`config.mk`:
```
export PLATFORM = asap7
export DESIGN_NAME = locker_open_sched
export DESIGN_NICKNAME = d
export VERILOG_FILES = /design/src/rtl/locker_pkg.sv /design/src/rtl/locker_req_fifo.sv /design/src/rtl/locker_open_sched.sv
export SDC_FILE = /design/constraint.sdc
export NUM_CORES = 1
export LEC_CHECK = 0
export BUFFER_PORTS_ARGS = -buffer_cell BUFx2_ASAP7_75t_R
export CAP_MARGIN = 10
export CORE_MARGIN = 2.5
export CORE_UTILIZATION = 33
export CORNER = BC
export CTS_CLUSTER_DIAMETER = 40
export CTS_CLUSTER_SIZE = 30
export DETAILED_ROUTE_END_ITERATION = 7
export PLACE_DENSITY = 0.53
export SLEW_MARGIN = 40
export SYNTH_ARGS = -nofsm -noshare
export SYNTH_HDL_FRONTEND = slang
export SYNTH_SLANG_ARGS = --single-unit
```
`constraint.sdc`:
```
# times in ps, capacitances in fF
create_clock -name clk_2 -period 270 [get_ports clk_2]
set_clock_uncertainty 5 [all_clocks]
set_input_delay 13.5 -clock clk_2 [delete_from_list [all_inputs] [get_ports clk_2]]
set_output_delay 13.5 -clock clk_2 [all_outputs]
set_load 2 [all_outputs]
```
`src/rtl/locker_pkg.sv`:
```
// Shared types and constants for the parcel-locker opening scheduler.
package locker_pkg;

  localparam int         NUM_LOCKERS = 8;
  localparam int         IDX_W       = 3;
  localparam logic [3:0] IDLE_IDX    = 4'hF;

  typedef enum logic [1:0] {
    IDLE   = 2'd0,
    OPEN   = 2'd1,
    COMMIT = 2'd2
  } state_t;

endpackage

```
`src/rtl/locker_req_fifo.sv`:
```
// Small synchronous request FIFO with combinational head; push is ignored when full,
// pop is ignored when empty.
module locker_req_fifo #(
  parameter int DEPTH = 4,
  parameter int W     = 3
) (
  input  logic         clk_2,
  input  logic         rst,
  input  logic         push,
  input  logic         pop,
  input  logic [W-1:0] din,
  output logic [W-1:0] head,
  output logic         full,
  output logic         empty
);

  localparam int PW = $clog2(DEPTH);

  logic [W-1:0]  mem [DEPTH];
  logic [PW-1:0] wr_ptr;
  logic [PW-1:0] rd_ptr;
  logic [PW:0]   count;
  logic          do_push;
  logic          do_pop;

  assign full    = (count == (PW+1)'(DEPTH));
  assign empty   = (count == '0);
  assign do_push = push && !full;
  assign do_pop  = pop && !empty;
  assign head    = mem[rd_ptr];

  always_ff @(posedge clk_2 or negedge rst) begin
    if (!rst) begin
      wr_ptr <= '0;
      rd_ptr <= '0;
      count  <= '0;
    end else begin
      if (do_push) wr_ptr <= wr_ptr + PW'(1);
      if (do_pop)  rd_ptr <= rd_ptr + PW'(1);
      case ({do_push, do_pop})
        2'b10:   count <= count + (PW+1)'(1);
        2'b01:   count <= count - (PW+1)'(1);
        default: count <= count;
      endcase
    end
  end

  // Storage carries no reset; entries are only read after being written.
  always_ff @(posedge clk_2) begin
    if (do_push) mem[wr_ptr] <= din;
  end

endmodule

```
`src/rtl/locker_open_sched.sv`:
```
// Locker opening scheduler: arbitrates keypad (A) and admin (B) requests, queues them,
// and sequences taking/playing one locker at a time. LOCKER_ADMIN_PRIO_EN gives B fixed priority.
//
// state  | meaning
// IDLE   | taking=F; pops the FIFO head when one is queued
// OPEN   | taking=idx, playing=1 for ANIM_CYCLES cycles
// COMMIT | taking=idx, playing=0, done pulses; indicator clears full[idx]
module locker_open_sched
  import locker_pkg::*;
#(
  parameter int NUM_LOCKERS = locker_pkg::NUM_LOCKERS,
  parameter int FIFO_DEPTH  = 4,
  parameter int ANIM_CYCLES = 6
) (
  input  logic                   clk_2,
  input  logic                   rst,
  input  logic                   req_valid_a,
  input  logic [IDX_W-1:0]       req_idx_a,
  output logic                   req_ready_a,
  input  logic                   req_valid_b,
  input  logic [IDX_W-1:0]       req_idx_b,
  output logic                   req_ready_b,
  input  logic [NUM_LOCKERS-1:0] full,
  output logic [3:0]             taking,
  output logic                   playing,
  output logic                   rej_a,
  output logic                   rej_b,
  output logic                   done,
  output logic                   busy
);

  state_t                 state, state_nxt;
  logic [7:0]             cnt, cnt_nxt;
  logic [IDX_W-1:0]       cur_idx;
  logic [NUM_LOCKERS-1:0] pend;
  logic                   pri_b;
  logic                   fifo_full, fifo_empty, pop, push;
  logic [IDX_W-1:0]       head, push_idx;
  logic                   hs_a, hs_b, acc_a, acc_b;

`ifdef LOCKER_ADMIN_PRIO_EN
  assign pri_b = 1'b1;
`else
  // Round-robin: the port granted last loses the next tie; reset favours A.
  always_ff @(posedge clk_2 or negedge rst) begin
    if (!rst)      pri_b <= 1'b0;
    else if (hs_a) pri_b <= 1'b1;
    else if (hs_b) pri_b <= 1'b0;
  end
`endif

  // Ready uses the pre-pop FIFO state, so a full FIFO stalls even on its pop cycle.
  assign hs_a = rst && !fifo_full && req_valid_a && (!req_valid_b || !pri_b);
  assign hs_b = rst && !fifo_full && req_valid_b && (!req_valid_a || pri_b);
  assign req_ready_a = hs_a;
  assign req_ready_b = hs_b;

  assign acc_a    = full[req_idx_a] && !pend[req_idx_a];
  assign acc_b    = full[req_idx_b] && !pend[req_idx_b];
  assign push     = (hs_a && acc_a) || (hs_b && acc_b);
  assign push_idx = hs_b ? req_idx_b : req_idx_a;

  locker_req_fifo #(
    .DEPTH (FIFO_DEPTH),
    .W     (IDX_W)
  ) u_fifo (
    .clk_2 (clk_2),
    .rst   (rst),
    .push  (push),
    .pop   (pop),
    .din   (push_idx),
    .head  (head),
    .full  (fifo_full),
    .empty (fifo_empty)
  );

  // Pending covers queued entries and the locker in flight until its commit.
  always_ff @(posedge clk_2 or negedge rst) begin
    if (!rst) begin
      pend  <= '0;
      rej_a <= 1'b0;
      rej_b <= 1'b0;
    end else begin
      if (state == COMMIT) pend[cur_idx]  <= 1'b0;
      if (push)            pend[push_idx] <= 1'b1;
      rej_a <= hs_a && !acc_a;
      rej_b <= hs_b && !acc_b;
    end
  end

  always_comb begin
    state_nxt = state;
    cnt_nxt   = cnt;
    pop       = 1'b0;
    case (state)
      IDLE: begin
        if (!fifo_empty) begin
          pop       = 1'b1;
          state_nxt = OPEN;
          cnt_nxt   = 8'(ANIM_CYCLES - 1);
        end
      end
      OPEN: begin
        if (cnt == 8'd0) state_nxt = COMMIT;
        else             cnt_nxt   = cnt - 8'd1;
      end
      COMMIT:  state_nxt = IDLE;
      default: state_nxt = IDLE;
    endcase
  end

  always_ff @(posedge clk_2 or negedge rst) begin
    if (!rst) begin
      state   <= IDLE;
      cnt     <= '0;
      cur_idx <= '0;
    end else begin
      state <= state_nxt;
      cnt   <= cnt_nxt;
      if (pop) cur_idx <= head;
    end
  end

  assign taking  = (state == IDLE) ? IDLE_IDX : {{(4-IDX_W){1'b0}}, cur_idx};
  assign playing = (state == OPEN);
  assign done    = (state == COMMIT);
  assign busy    = (state != IDLE) || !fifo_empty;

endmodule

```
== Yosys cells after proc, flatten, opt, wreduce, memory -nomap -nowiden ==
Memory sizes are Yosys's and may differ from the RTL's. A register that Yosys moved wholly into a read port is not among the register bits.
Index checks and enable logic that the tools add are counted.

* Add/subtract/negate cells: 5
* Multiplexer cells: 29
* Reductions and logical operators: 38
* $lt $le $gt $ge: 6
* Bitwise operators: 3
* Equal/unequal tests: 8

{| class="wikitable"
|+ Operator list
! cell !! number
|-
| $mux 8 || 4
|-
| $lt 3x4->1 const B || 4
|-
| $pmux 8 s2 || 1
|-
| $logic_and 1x1->1 || 15
|-
| $bmux 1 s3 || 4
|-
| $mux 1 || 12
|-
| $logic_not 1->1 || 10
|-
| $and 8x8->8 || 1
|-
| $logic_not 8->1 || 1
|-
| $not 8->8 || 1
|-
| $or 8x8->8 || 1
|-
| $reduce_bool 2->1 || 4
|-
| $sub 8x1->8 const B || 1
|-
| $demux 1 s3 || 2
|-
| $ge 3x1->1 const B || 2
|-
| $pmux 3 s2 || 1
|-
| $add 2x1->2 const B || 2
|-
| $eq 2x1->1 const B || 2
|-
| $eq 2x2->1 const B || 2
|-
| $logic_or 1x1->1 || 4
|-
| $mux 2 || 2
|-
| $mux 4 || 1
|-
| $ne 2x2->1 const B || 2
|-
| $pmux 2 s2 || 1
|-
| 9 further kinds || 9
|}

* Bits of input ports: 18
* Register bits after elaboration: 28
* Memory bits (writable): 12
* Memories kept: 1
* Output and inout bits: 11
* Logic and storage cells: 99

{| class="wikitable"
|+ Memory list
! name !! words !! width !! rd ports !! clocked after Yosys merged registers in !! wr ports !! line !! RTL
|-
| u_fifo.mem || 4 || 3 || 1 || 1 || 1 || locker_req_fifo.sv:19 || <nowiki>logic [W-1:0] mem [DEPTH];</nowiki>
|}

== Depth between registers and ports, before layout ==
Gate-level depths: netlist of run 1.

* Depth after elaboration: 12
* Depth in mapped cells: 10
* Gate-level depth less buffers: 9

== By module ==
Synthesis of run 1 repeated with hierarchy kept, for this count alone.

* Cells, all modules: 288
* Area, all modules: 37.806 um^2

{| class="wikitable"
|+ Modules (own cells, without submodules)
! module !! area an instance (um^2) !! seq. area each (um^2) !! cells an instance !! times used
|-
| locker_open_sched || 23.182 || 9.098 || 178 || 1
|-
| locker_req_fifo || 14.624 || 6.153 || 110 || 1
|}

== Worst setup path before layout of run 1 ==
Ideal clock, no wire load.

* Path type: register to register
* Start point: register u_fifo.count[0]
* End point: memory u_fifo.mem[3][0]
* Path buffers: 1
* Setup slack: 45.3 ps
* Library setup time: 15.1 ps
* Data arrival time: 204.6 ps
* Clock period less this slack: 224.7 ps
* Cell stages (with the launch flop): 10
* Required time: 249.9 ps
* Path through: DFFASRHQNx1 > NAND2x1 > OA21x2 > NAND2x1 > AO21x2 > BUFx6f > INVx8 > AO22x2 > AND3x1 > OA21x2

* Longest elaborated chain between the ends: 10
* Elaborated cells on any way between the ends: 14
* Classes of those cells: eq/ne (1); mux (3); reduce/logical (10)

{| class="wikitable"
|+ Ends and longest elaborated chain
! what !! line !! RTL
|-
| start, declared || locker_req_fifo.sv:22 || <nowiki>logic [PW:0] count;</nowiki>
|-
| start signal, assigned || locker_req_fifo.sv:41 || <nowiki>2'b10: count <= count + (PW+1)'(1);</nowiki>
|-
| start signal, assigned || locker_req_fifo.sv:42 || <nowiki>2'b01: count <= count - (PW+1)'(1);</nowiki>
|-
| start signal, assigned || locker_req_fifo.sv:43 || <nowiki>default: count <= count;</nowiki>
|-
| $eq 3x3->1 * || locker_req_fifo.sv:26 || <nowiki>assign full = (count == (PW+1)'(DEPTH));</nowiki>
|-
| $logic_not 1->1 * || locker_open_sched.sv:54 || <nowiki>assign hs_b = rst && !fifo_full && req_valid_b && (!req_valid_a || pri_b);</nowiki>
|-
| $logic_and 1x1->1 * (3 in a row) || locker_open_sched.sv:54 ||
|-
| via req_ready_b || locker_open_sched.sv:22 || <nowiki>output logic req_ready_b,</nowiki>
|-
| $logic_and 1x1->1 || locker_open_sched.sv:60 || <nowiki>assign push = (hs_a && acc_a) || (hs_b && acc_b);</nowiki>
|-
| $logic_or 1x1->1 || locker_open_sched.sv:60 ||
|-
| $logic_and 1x1->1 || locker_req_fifo.sv:28 || <nowiki>assign do_push = push && !full;</nowiki>
|-
| $mux 1 || locker_req_fifo.sv:50 || <nowiki>if (do_push) mem[wr_ptr] <= din;</nowiki>
|-
| $mux 1 (not written as such) || locker_req_fifo.sv:50 ||
|-
| end, declared || locker_req_fifo.sv:19 ||
|}

The timed path passes the listed nets; every way through them passes the cells marked *.

== Worst setup path in the final report of run 1 ==
* Start point: register u_fifo.count[2]
* End point: memory u_fifo.mem[0][1]

* Longest elaborated chain between the ends: 10
* Elaborated cells on any way between the ends: 14
* Classes of those cells: eq/ne (1); mux (3); reduce/logical (10)

{| class="wikitable"
|+ Ends and longest elaborated chain
! what !! line
|-
| $eq 3x3->1 * || locker_req_fifo.sv:26
|-
| $logic_not 1->1 * || locker_req_fifo.sv:28, locker_open_sched.sv:53, locker_open_sched.sv:54
|-
| $logic_and 1x1->1 || locker_open_sched.sv:53, locker_open_sched.sv:54
|-
| $logic_and 1x1->1 (on tied branches) (2 in a row) || locker_open_sched.sv:53, locker_open_sched.sv:54
|-
| $logic_and 1x1->1 || locker_open_sched.sv:60
|-
| $logic_or 1x1->1 || locker_open_sched.sv:60
|-
| $logic_and 1x1->1 || locker_req_fifo.sv:28
|-
| $mux 1 || locker_req_fifo.sv:50
|-
| $mux 1 (not written as such) || locker_req_fifo.sv:50
|}

Mark *: on every way between the ends. The rest lies on a longest branch, timed or not.

==> impl.org, run 1 <==
** Floorplanning
- The floorplan step defined a die boundary enclosing around 240 um2.
- Initial core utilization :: between 30% and 40%
- Die outline width :: 15.5 um
- After floorplanning, the core was divided into 37 placement rows.
- Ports :: 29
- From bottom edge to top edge, the die measures around 15 um.
- The floorplan step defined a core boundary enclosing 104 um2.

** Clocking
- H-tree depth :: 2
- The tree is rooted in a BUFx2_ASAP7_75t_R.
- CTS tree :: done
- The longest clock path from root to sink contains 2 buffers.
- Clock buffers created by TritonCTS :: 5
- The tree built by TritonCTS fans out to 43 sinks.
- Count of buffers added by post-CTS timing repair for setup :: 0
- Worst-path clk slew :: between 20 and 30 ps
- Gates resized, CTS repair :: 0
- Later-pin clock latency in the skew report :: about 40 ps

** GRT
- Residual overflow from global routing :: 0
- The first global-routing pass estimated 1190 um of wire.
- Pin count of the biggest net entering global routing :: 32
- Number of global-route vias before repair :: 2424
- Global routing used between 3 and 4% of the available tracks across all layers.

** Yosys
- Post-Synthesis Cell Area :: roughly 36 um2
- Ranked by total cell area, the synthesized netlist is headed by DFFASRHQNx1_ASAP7_75t_R, DFFHQNx1_ASAP7_75t_R, OA21x2_ASAP7_75t_R.
- For this run, the number of Yosys warnings is 1.
- Post-synthesis async set-or-reset flop share :: between 70 and 80%
- Number of instances in the synthesized netlist :: around 270
- Count of state elements after synthesis :: 43
- INVx1_ASAP7_75t_R is the most common cell in the netlist.
- In the synthesized netlist, the cells that appear most often are INVx1_ASAP7_75t_R, DFFASRHQNx1_ASAP7_75t_R, OA21x2_ASAP7_75t_R.
- The top cell type by area accounts for around a third of the synthesized area.
- Number of distinct library cell variants in the gate-level netlist after synthesis :: 36
- Sequential elements use about 42% of the synthesized area.
- Mean Syn Cell Area :: ~0.13 um2
- For this run, the leading register cell type out of synthesis is DFFASRHQNx1_ASAP7_75t_R.
- Dominant cell type by area after synthesis :: DFFASRHQNx1_ASAP7_75t_R

** Power and ir drop
- Post-route total power :: 1.20 mW
- Dividing total power by cell area gives a power density of ~29000 nW/um2.
- VDD sags by at most 8.97 mV.
- Leakage power :: slightly above 20 nW

** Route
- Dividing the detail-routed wire length by the instance count gives about 1.8 um.
- In the routed layout, each cell is associated on average with a via count of about 6.5.
- For this run, design rule violations remaining after detail routing come to 0.
- Detailed-route via count :: 2669
- After detailed routing, the total wire length is 754 um.
- 1st-iter DRT viols :: slightly above 60
- DRT Pass-1 Iters :: 4
- Post-DRT Antenna Nets :: 0

** Worst hold path
- Min-delay src :: req_idx_a[1]
- Along the worst hold path, the cell count comes to 3.
- Path class of the lowest-slack min-delay path :: input pin to flip-flop

** Job
- Max_cap viols :: 0

** Cells and area
- The number of antenna diodes in the final layout is 0.
- Area growth syn-to-layout :: 15.9%
- Fillers :: ~550
- At the end of the flow, the number of nets in the layout was approximately 350.
- Cells with a size suffix above 1 make up 28.4% of the layout.
- In the final layout, the multi-input gates occupy 17.4 um2.
- Total area of sequential cells :: ~15 um2

** Worst setup path
- R2R cell count :: 8
- Worst setup path startpoint :: u_fifo.count[2]
- In this run the worst path has a maximum fanout of 16.
- Type of the setup path with the least slack :: flip-flop to flip-flop
- Arrival time at the worst endpoint :: 264 ps
- STA puts the critical path data required time at around 300 ps.
- Kind of end point of the critical path :: flip-flop
- FF-to-FF Start :: u_fifo.count[2]
- Launching element type of the critical path :: flip-flop

** Placement
- Count of input and output buffers :: 28
- Routability congestion estimate from global placement :: about 0.55
- Post-detailed-placement half-perimeter wirelength :: between 500 and 600 um

** Timing
- At the pin with the least slew margin, the transition time is 72.4 ps.
- Setup repair after global routing missed its margin :: false
- For this run, the top clock speed supported by timing is approximately 4200 MHz.
- The number of max-slew violations in the final report is 0.
- Summed over all failing endpoints, the final setup total negative slack is 0 ps.
- Final hold viol count :: 0
- Max-Slew Margin vs Limit :: roughly 77%
- The clock period could shrink to roughly 240 ps.
- Setup violations remaining at the end of the flow were counted as 0.
- Period utilization :: 88.1%

** Run status
- Status :: finished clean
state kept, by name, indices dropped and copies added, names as in the netlist:
register       count
rej_a              1
u_fifo.mem        12
cnt                8
pend               8
rej_b              1
u_fifo.rd_ptr      2
cur_idx            3
u_fifo.wr_ptr      2
state              2
pri_b              1
u_fifo.count       3
stage by stage:
step	util, %	setup WS (ps)	instance area, um2	hold WS (ps)	instances
4_1_cts	40.3	33.8	41.7	0.350	408
2_1_floorplan	-	45.3	37.4	-8.40	301
5_1_grt	40.4	21.9	41.8	2.30	409
3_5_place_dp	39.4	35.4	40.8	32.2	394
6_report	40.4	32.3	41.8	3.86	409
3_3_place_gp	39.4	38.7	40.8	31.6	394
kinds of logic (layout without fill, tap and decap cells):
logic type / count (synthesis) / in the layout / share of synthesized area (%)
simple gates: 98 / 98 / 25.7
flops: 43 / 43 / 42.3
compound gates: 64 / 64 / 19.8
other cells: 1 / 31 / 0.121
buf+inv: 59 / 93 / 9.34
xor+xnor: 6 / 6 / 2.71
cell usage in the layout, fill, tap and decap left out, types with 2 or more instances in the layout:
cell type                 n
TIEHIx1_ASAP7_75t_R      31
NOR2x1_ASAP7_75t_R        6
AO21x1_ASAP7_75t_R        6
XNOR2x2_ASAP7_75t_R       5
AO21x2_ASAP7_75t_R        4
AO32x1_ASAP7_75t_R        6
OR3x1_ASAP7_75t_R         9
AND2x2_ASAP7_75t_R        5
OAI22x1_ASAP7_75t_R       2
OAI21x1_ASAP7_75t_R       6
INVx1_ASAP7_75t_R        46
AND4x1_ASAP7_75t_R       12
AOI21x1_ASAP7_75t_R       5
OR4x1_ASAP7_75t_R        21
OA21x2_ASAP7_75t_R       24
BUFx3_ASAP7_75t_R         4
AND3x1_ASAP7_75t_R       21
BUFx2_ASAP7_75t_R        40
DFFASRHQNx1_ASAP7_75t_R  31
DFFHQNx1_ASAP7_75t_R     12
AND2x4_ASAP7_75t_R        2
OA211x2_ASAP7_75t_R       4
AO221x1_ASAP7_75t_R       3
NAND2x1_ASAP7_75t_R      18
final timing paths:
check	endpoint	slack [ps]
worst max-delay path	u_fifo.mem[0][1]	32
worst min-delay path	pend[1]	4
worst max register to register	u_fifo.mem[0][1]	32
worst min register to register	u_fifo.mem[0][1]	34
max in group asynchronous	u_fifo.wr_ptr[0]	232
min in group asynchronous	cnt[6]	8
per-layer routing:
layer | track usage, % | routed length, um
M2 | 8.98 | 337
M3 | 7.10 | 357
M4 | 0.938 | 33
M5 | 1.09 | 25
M6 | 0 | 0
M7 | 0 | 0
worst max-delay path: stages (launching register included):
cell and delay [ps]:
DFFASRHQNx1_ASAP7_75t_R 59, OA21x2_ASAP7_75t_R 26, NAND2x1_ASAP7_75t_R 9, AO21x2_ASAP7_75t_R 32, INVx8_ASAP7_75t_R 10, AOI22x1_ASAP7_75t_R 19, BUFx6f_ASAP7_75t_R 24, OR3x1_ASAP7_75t_R 28
AOI21x1_ASAP7_75t_R 10
final cells by class:
cell class	count	area share [%]
Timing Repair Buffer	40	7.29
Tap cell	74	5.16
Tie cell	31	3.24
Inverter	45	4.95
Clock inverter	3	0.384
Clock buffer	5	0.872
Sequential cell	43	36.5
Multi-Input combinational cell	168	41.6
power breakdown:
group / internal [mW] / leakage, nW / switching [mW]
clock network: 0.0291 / 0.299 / 0.0783
registers: 0.405 / 5.37 / 0.133
logic: 0.292 / 15.1 / 0.267
what timing repair did:
| action | CTS | global route |
|---|---|---|
| hold endpoints to repair | 35 | 1 |
| hold buffers | 6 | 1 |
| endpoints found under the setup margin | 0 | 0 |
Note: power is estimated with default switching activity, not from simulation.
==> run 2: changes to the inputs <==
--- a/config.mk
+++ b/config.mk
@@ -10,10 +10,9 @@
 export CORE_MARGIN = 2.5
 export CORE_UTILIZATION = 33
 export CORNER = BC
-export CTS_CLUSTER_DIAMETER = 40
 export CTS_CLUSTER_SIZE = 30
 export DETAILED_ROUTE_END_ITERATION = 7
-export PLACE_DENSITY = 0.53
+export PLACE_DENSITY = 0.56
 export SLEW_MARGIN = 40
 export SYNTH_ARGS = -nofsm -noshare
 export SYNTH_HDL_FRONTEND = slang
==> impl.org, run 2 (synthesized netlist as in run 1, its figures left out) <==
** Timing
- Setup repair after global routing left no endpoint under its margin.
- Final hold viol count :: 0 (unchanged)
- The total negative slack for setup checks was 0 ps (unchanged).
- The minimum clock period after layout came to 240 ps (+1.94 ps).
- The transition time at the pin with the least slew margin is 73.1 ps (+0.709 ps).
- Max Freq :: 4170 MHz (-0.81%)
- Max-Slew Margin vs Limit :: 77.2% (-0.22 points)
- The final worst-path setup slack was 30.3 ps (-1.94 ps).
- Max Transition Viols Final :: 0 (unchanged)
- Final setup violating endpoints :: 0 (unchanged)
- The final critical-path share of the clock period was 88.8% (+0.72 points).
- The worst hold margin was 3.07 ps (-0.791 ps).

** Worst setup path
- Worst path max stage delay :: 59 ps (about the same)
- The kind of cell with the highest combined delay along the critical path is compound AO/OA/AOI/OAI gates.
- The highest fanout seen on the critical path was 16 (unchanged).
- The number of cells on the worst reg-to-reg path was 8 (unchanged).
- Tracing the worst setup path back leads to its startpoint at u_fifo.count[2].
- Walking the worst path, the cells encountered are OA21x2, NAND2x1, AO21x2, INVx8, AOI22x1, BUFx6f, OR3x1, AOI21x1.
- STA classifies the critical path endpoint as a flip-flop.
- Type of the setup path with the least slack :: flip-flop to flip-flop
- The cell depth of the worst setup path came to 8 (unchanged).
- Setup slack, reg-to-reg :: 30 ps (-2 ps)
- CP endpoint :: u_fifo.mem[0][1]
- STA classifies the critical path startpoint as a flip-flop.
- The arrival time at the worst endpoint is 266 ps (+2 ps).
- The worst register-to-register path ends at u_fifo.mem[0][1].
- FF-to-FF Start :: u_fifo.count[2]
- The number of buffer and inverter stages on the critical path is 2 (unchanged).
- The slowest stage of the critical path is the DFFASRHQNx1_ASAP7_75t_R cell.
- Critical Path RT :: 296 ps (about the same)

** Route
- The routed length on M2 is 315 um (-6.5%).
- The number of design rule violations left after detail routing is 0 (unchanged).
- The number of vias after detailed routing is 2606 (-2.4%).
- Drt total wl :: 757 um (+0.40%)
- The routed length on M4 is 39 um (+18%).
- The number of optimization iterations in the first detailed-route pass came to 3 (-1).
- The total length of routed M3 wires was 363 um (+1.7%).
- 1st-iter DRT viols :: 47 (-23%)
- The average wire per standard cell was 1.85 um (+0.15%).
- The vias per cell was 6.36 (-2.6%).
- The post-route antenna net violation count came to 0 (unchanged).

** Floorplanning
- The number of placement rows was 37 (unchanged).
- Initial core utilization :: 34.8% (unchanged)
- The I/O pin count is 29 (unchanged).
- The core outline area came to 104 um2 (unchanged).
- The height of the die is 15.5 um (unchanged).
- The die boundary width was 15.5 um (unchanged).
- Die Footprint :: 239 um2 (unchanged)

** Clocking
- The number of buffers on the longest clock path is 2 (unchanged).
- CTS tree :: done
- The number of H-tree levels was 2 (unchanged).
- Worst-path clk slew :: 32 ps (+3 ps)
- Later-pin clock latency in the skew report :: 41 ps (about the same)
- The cell sitting at the root of the clock tree is a BUFx2_ASAP7_75t_R.
- Clock buffers created by TritonCTS :: 5 (unchanged)
- The number of sinks handled by clock tree synthesis came to 43 (unchanged).
- The number of setup buffers added after CTS is 0 (unchanged).

** GRT
- The leftover overflow at the end of global routing came to 0 (unchanged).
- The M2 track utilization from global routing is 9.16% (+0.18 points).
- Total GRT Usage :: 3.84% (+0.11 points)
- Most crowded layer after global routing :: M2
- The first-pass GRT wire length is 1220 um (+2.5%).
- Routing usage on M4 :: 0.955% (+0.016 points)
- Grt M3 use :: 7.06% (-0.037 points)
- The largest net degree at the start of global routing is 32 (unchanged).
- Number of global-route vias before repair :: 2460 (+1.5%)

** Placement
- Routability congestion estimate from global placement :: 0.547 (-1.0%)
- The half-perimeter wire length after placement is 589 um (-0.37%).
- Count of input and output buffers :: 28 (unchanged)
- The worst slack after detailed placement is 36.5 ps (+1.05 ps).

** Worst hold path
- The worst hold path begins at req_idx_a[1].
- The tightest min-delay check is of the input pin to flip-flop type.

** Power and ir drop
- The reported leakage power is 21.0 nW (+0.80%).
- The power density over cell area is 29000 nW/um2 (+0.60%).
- Post-route total power :: 1.22 mW (+1.0%)
- Worst vdd rail ir drop :: 8.79 mV (-2.0%)

** Cells and area
- Flip-flop count of the largest register, all copies and words added :: 12 (unchanged)
- Share of final-layout standard cells stronger than drive strength 1 :: 29.2% (+0.81 points)
- The count of inserted antenna diode cells was 0 (unchanged).
- Leading cell type in the layout, fill and taps excluded :: INVx1_ASAP7_75t_R
- u_fifo.mem holds more flip-flops than any other register.
- The net total in the final layout came to 353 (+0.28%).
- Compared with the post-synthesis result, the final layout area differs by 16.4%.
- Fillers :: 553 (+1.5%)
- In the layout the commonest cells are INVx1_ASAP7_75t_R, BUFx2_ASAP7_75t_R, DFFASRHQNx1_ASAP7_75t_R, TIEHIx1_ASAP7_75t_R, OA21x2_ASAP7_75t_R.
- The largest registers in the layout are u_fifo.mem (12), cnt (8), pend (8).

** Job
- Max_cap viols :: 0 (unchanged)

** Run status
- The flow ran to the end, and the final reports show no timing, DRC or antenna violations.
run 2: cell count changes in the layout (fill, tap and decap cells not counted):
cell and delta:
INVx1_ASAP7_75t_R -2, BUFx4f_ASAP7_75t_R +1, INVx3_ASAP7_75t_R +1, BUFx2_ASAP7_75t_R +1
run 2: area by class of cell:
cell class | count | area [um2] | area share [%]
clock inverter | 2 | 0.146 | 0.347
multi-input combinational | 168 | 17.4 | 41.5
tap | 74 | 2.16 | 5.14
tie | 31 | 1.36 | 3.23
clock buffer | 6 | 0.481 | 1.15
sequential | 43 | 15.3 | 36.3
timing repair buffer | 41 | 3.12 | 7.43
inverter | 45 | 2.07 | 4.93
run 2: what timing repair did:
action | CTS | global route
hold buffers | 8 | 0
gates resized for setup | 0 | 0
hold endpoints to repair | 35 | 0
run 2: routing by layer:
metal	share of wire (%)	vias to the layer above
M7	0	-
M6	0	0
M5	5.0	0
M4	5.2	22
M3	48	97
M2	42	1447
M1	-	1040
run 2: worst reg2reg max path: cells and delay by family (launching register included):
kind                   cells  stage delay [ps]
AO/OA/AOI/OAI              4               89
AND/OR/NAND/NOR            2               40
buffers and inverters      2               36
flip-flops                 1               59
run 2: how the worst min path moves through the flow:
stage              end  slack [ps]  cells after the start
2_1_floorplan   cnt[0]          -8                      0
3_3_place_gp     pri_b          32                      3
3_5_place_dp     pri_b          33                      3
4_1_cts        pend[5]         0.5                      3
5_1_grt        pend[5]         0.5                      3
6_report       pend[5]           3                      3
run 2: where the power goes:
group | leakage [nW] | total (mW) | internal [mW] | switching, mW
Sequential | 5.37 | 0.537 | 0.405 | 0.132
Combinational | 15.2 | 0.559 | 0.292 | 0.267
Clock | 0.402 | 0.121 | 0.0384 | 0.0824
run 2: per-stage QoR:
step	cell area, um2	instances	utilization (%)
4_1_cts	42.0	410	40.5
3_5_place_dp	40.8	394	39.4
5_1_grt	42.0	410	40.5
3_3_place_gp	40.8	394	39.4
2_1_floorplan	37.4	301	-
6_report	42.0	410	40.5
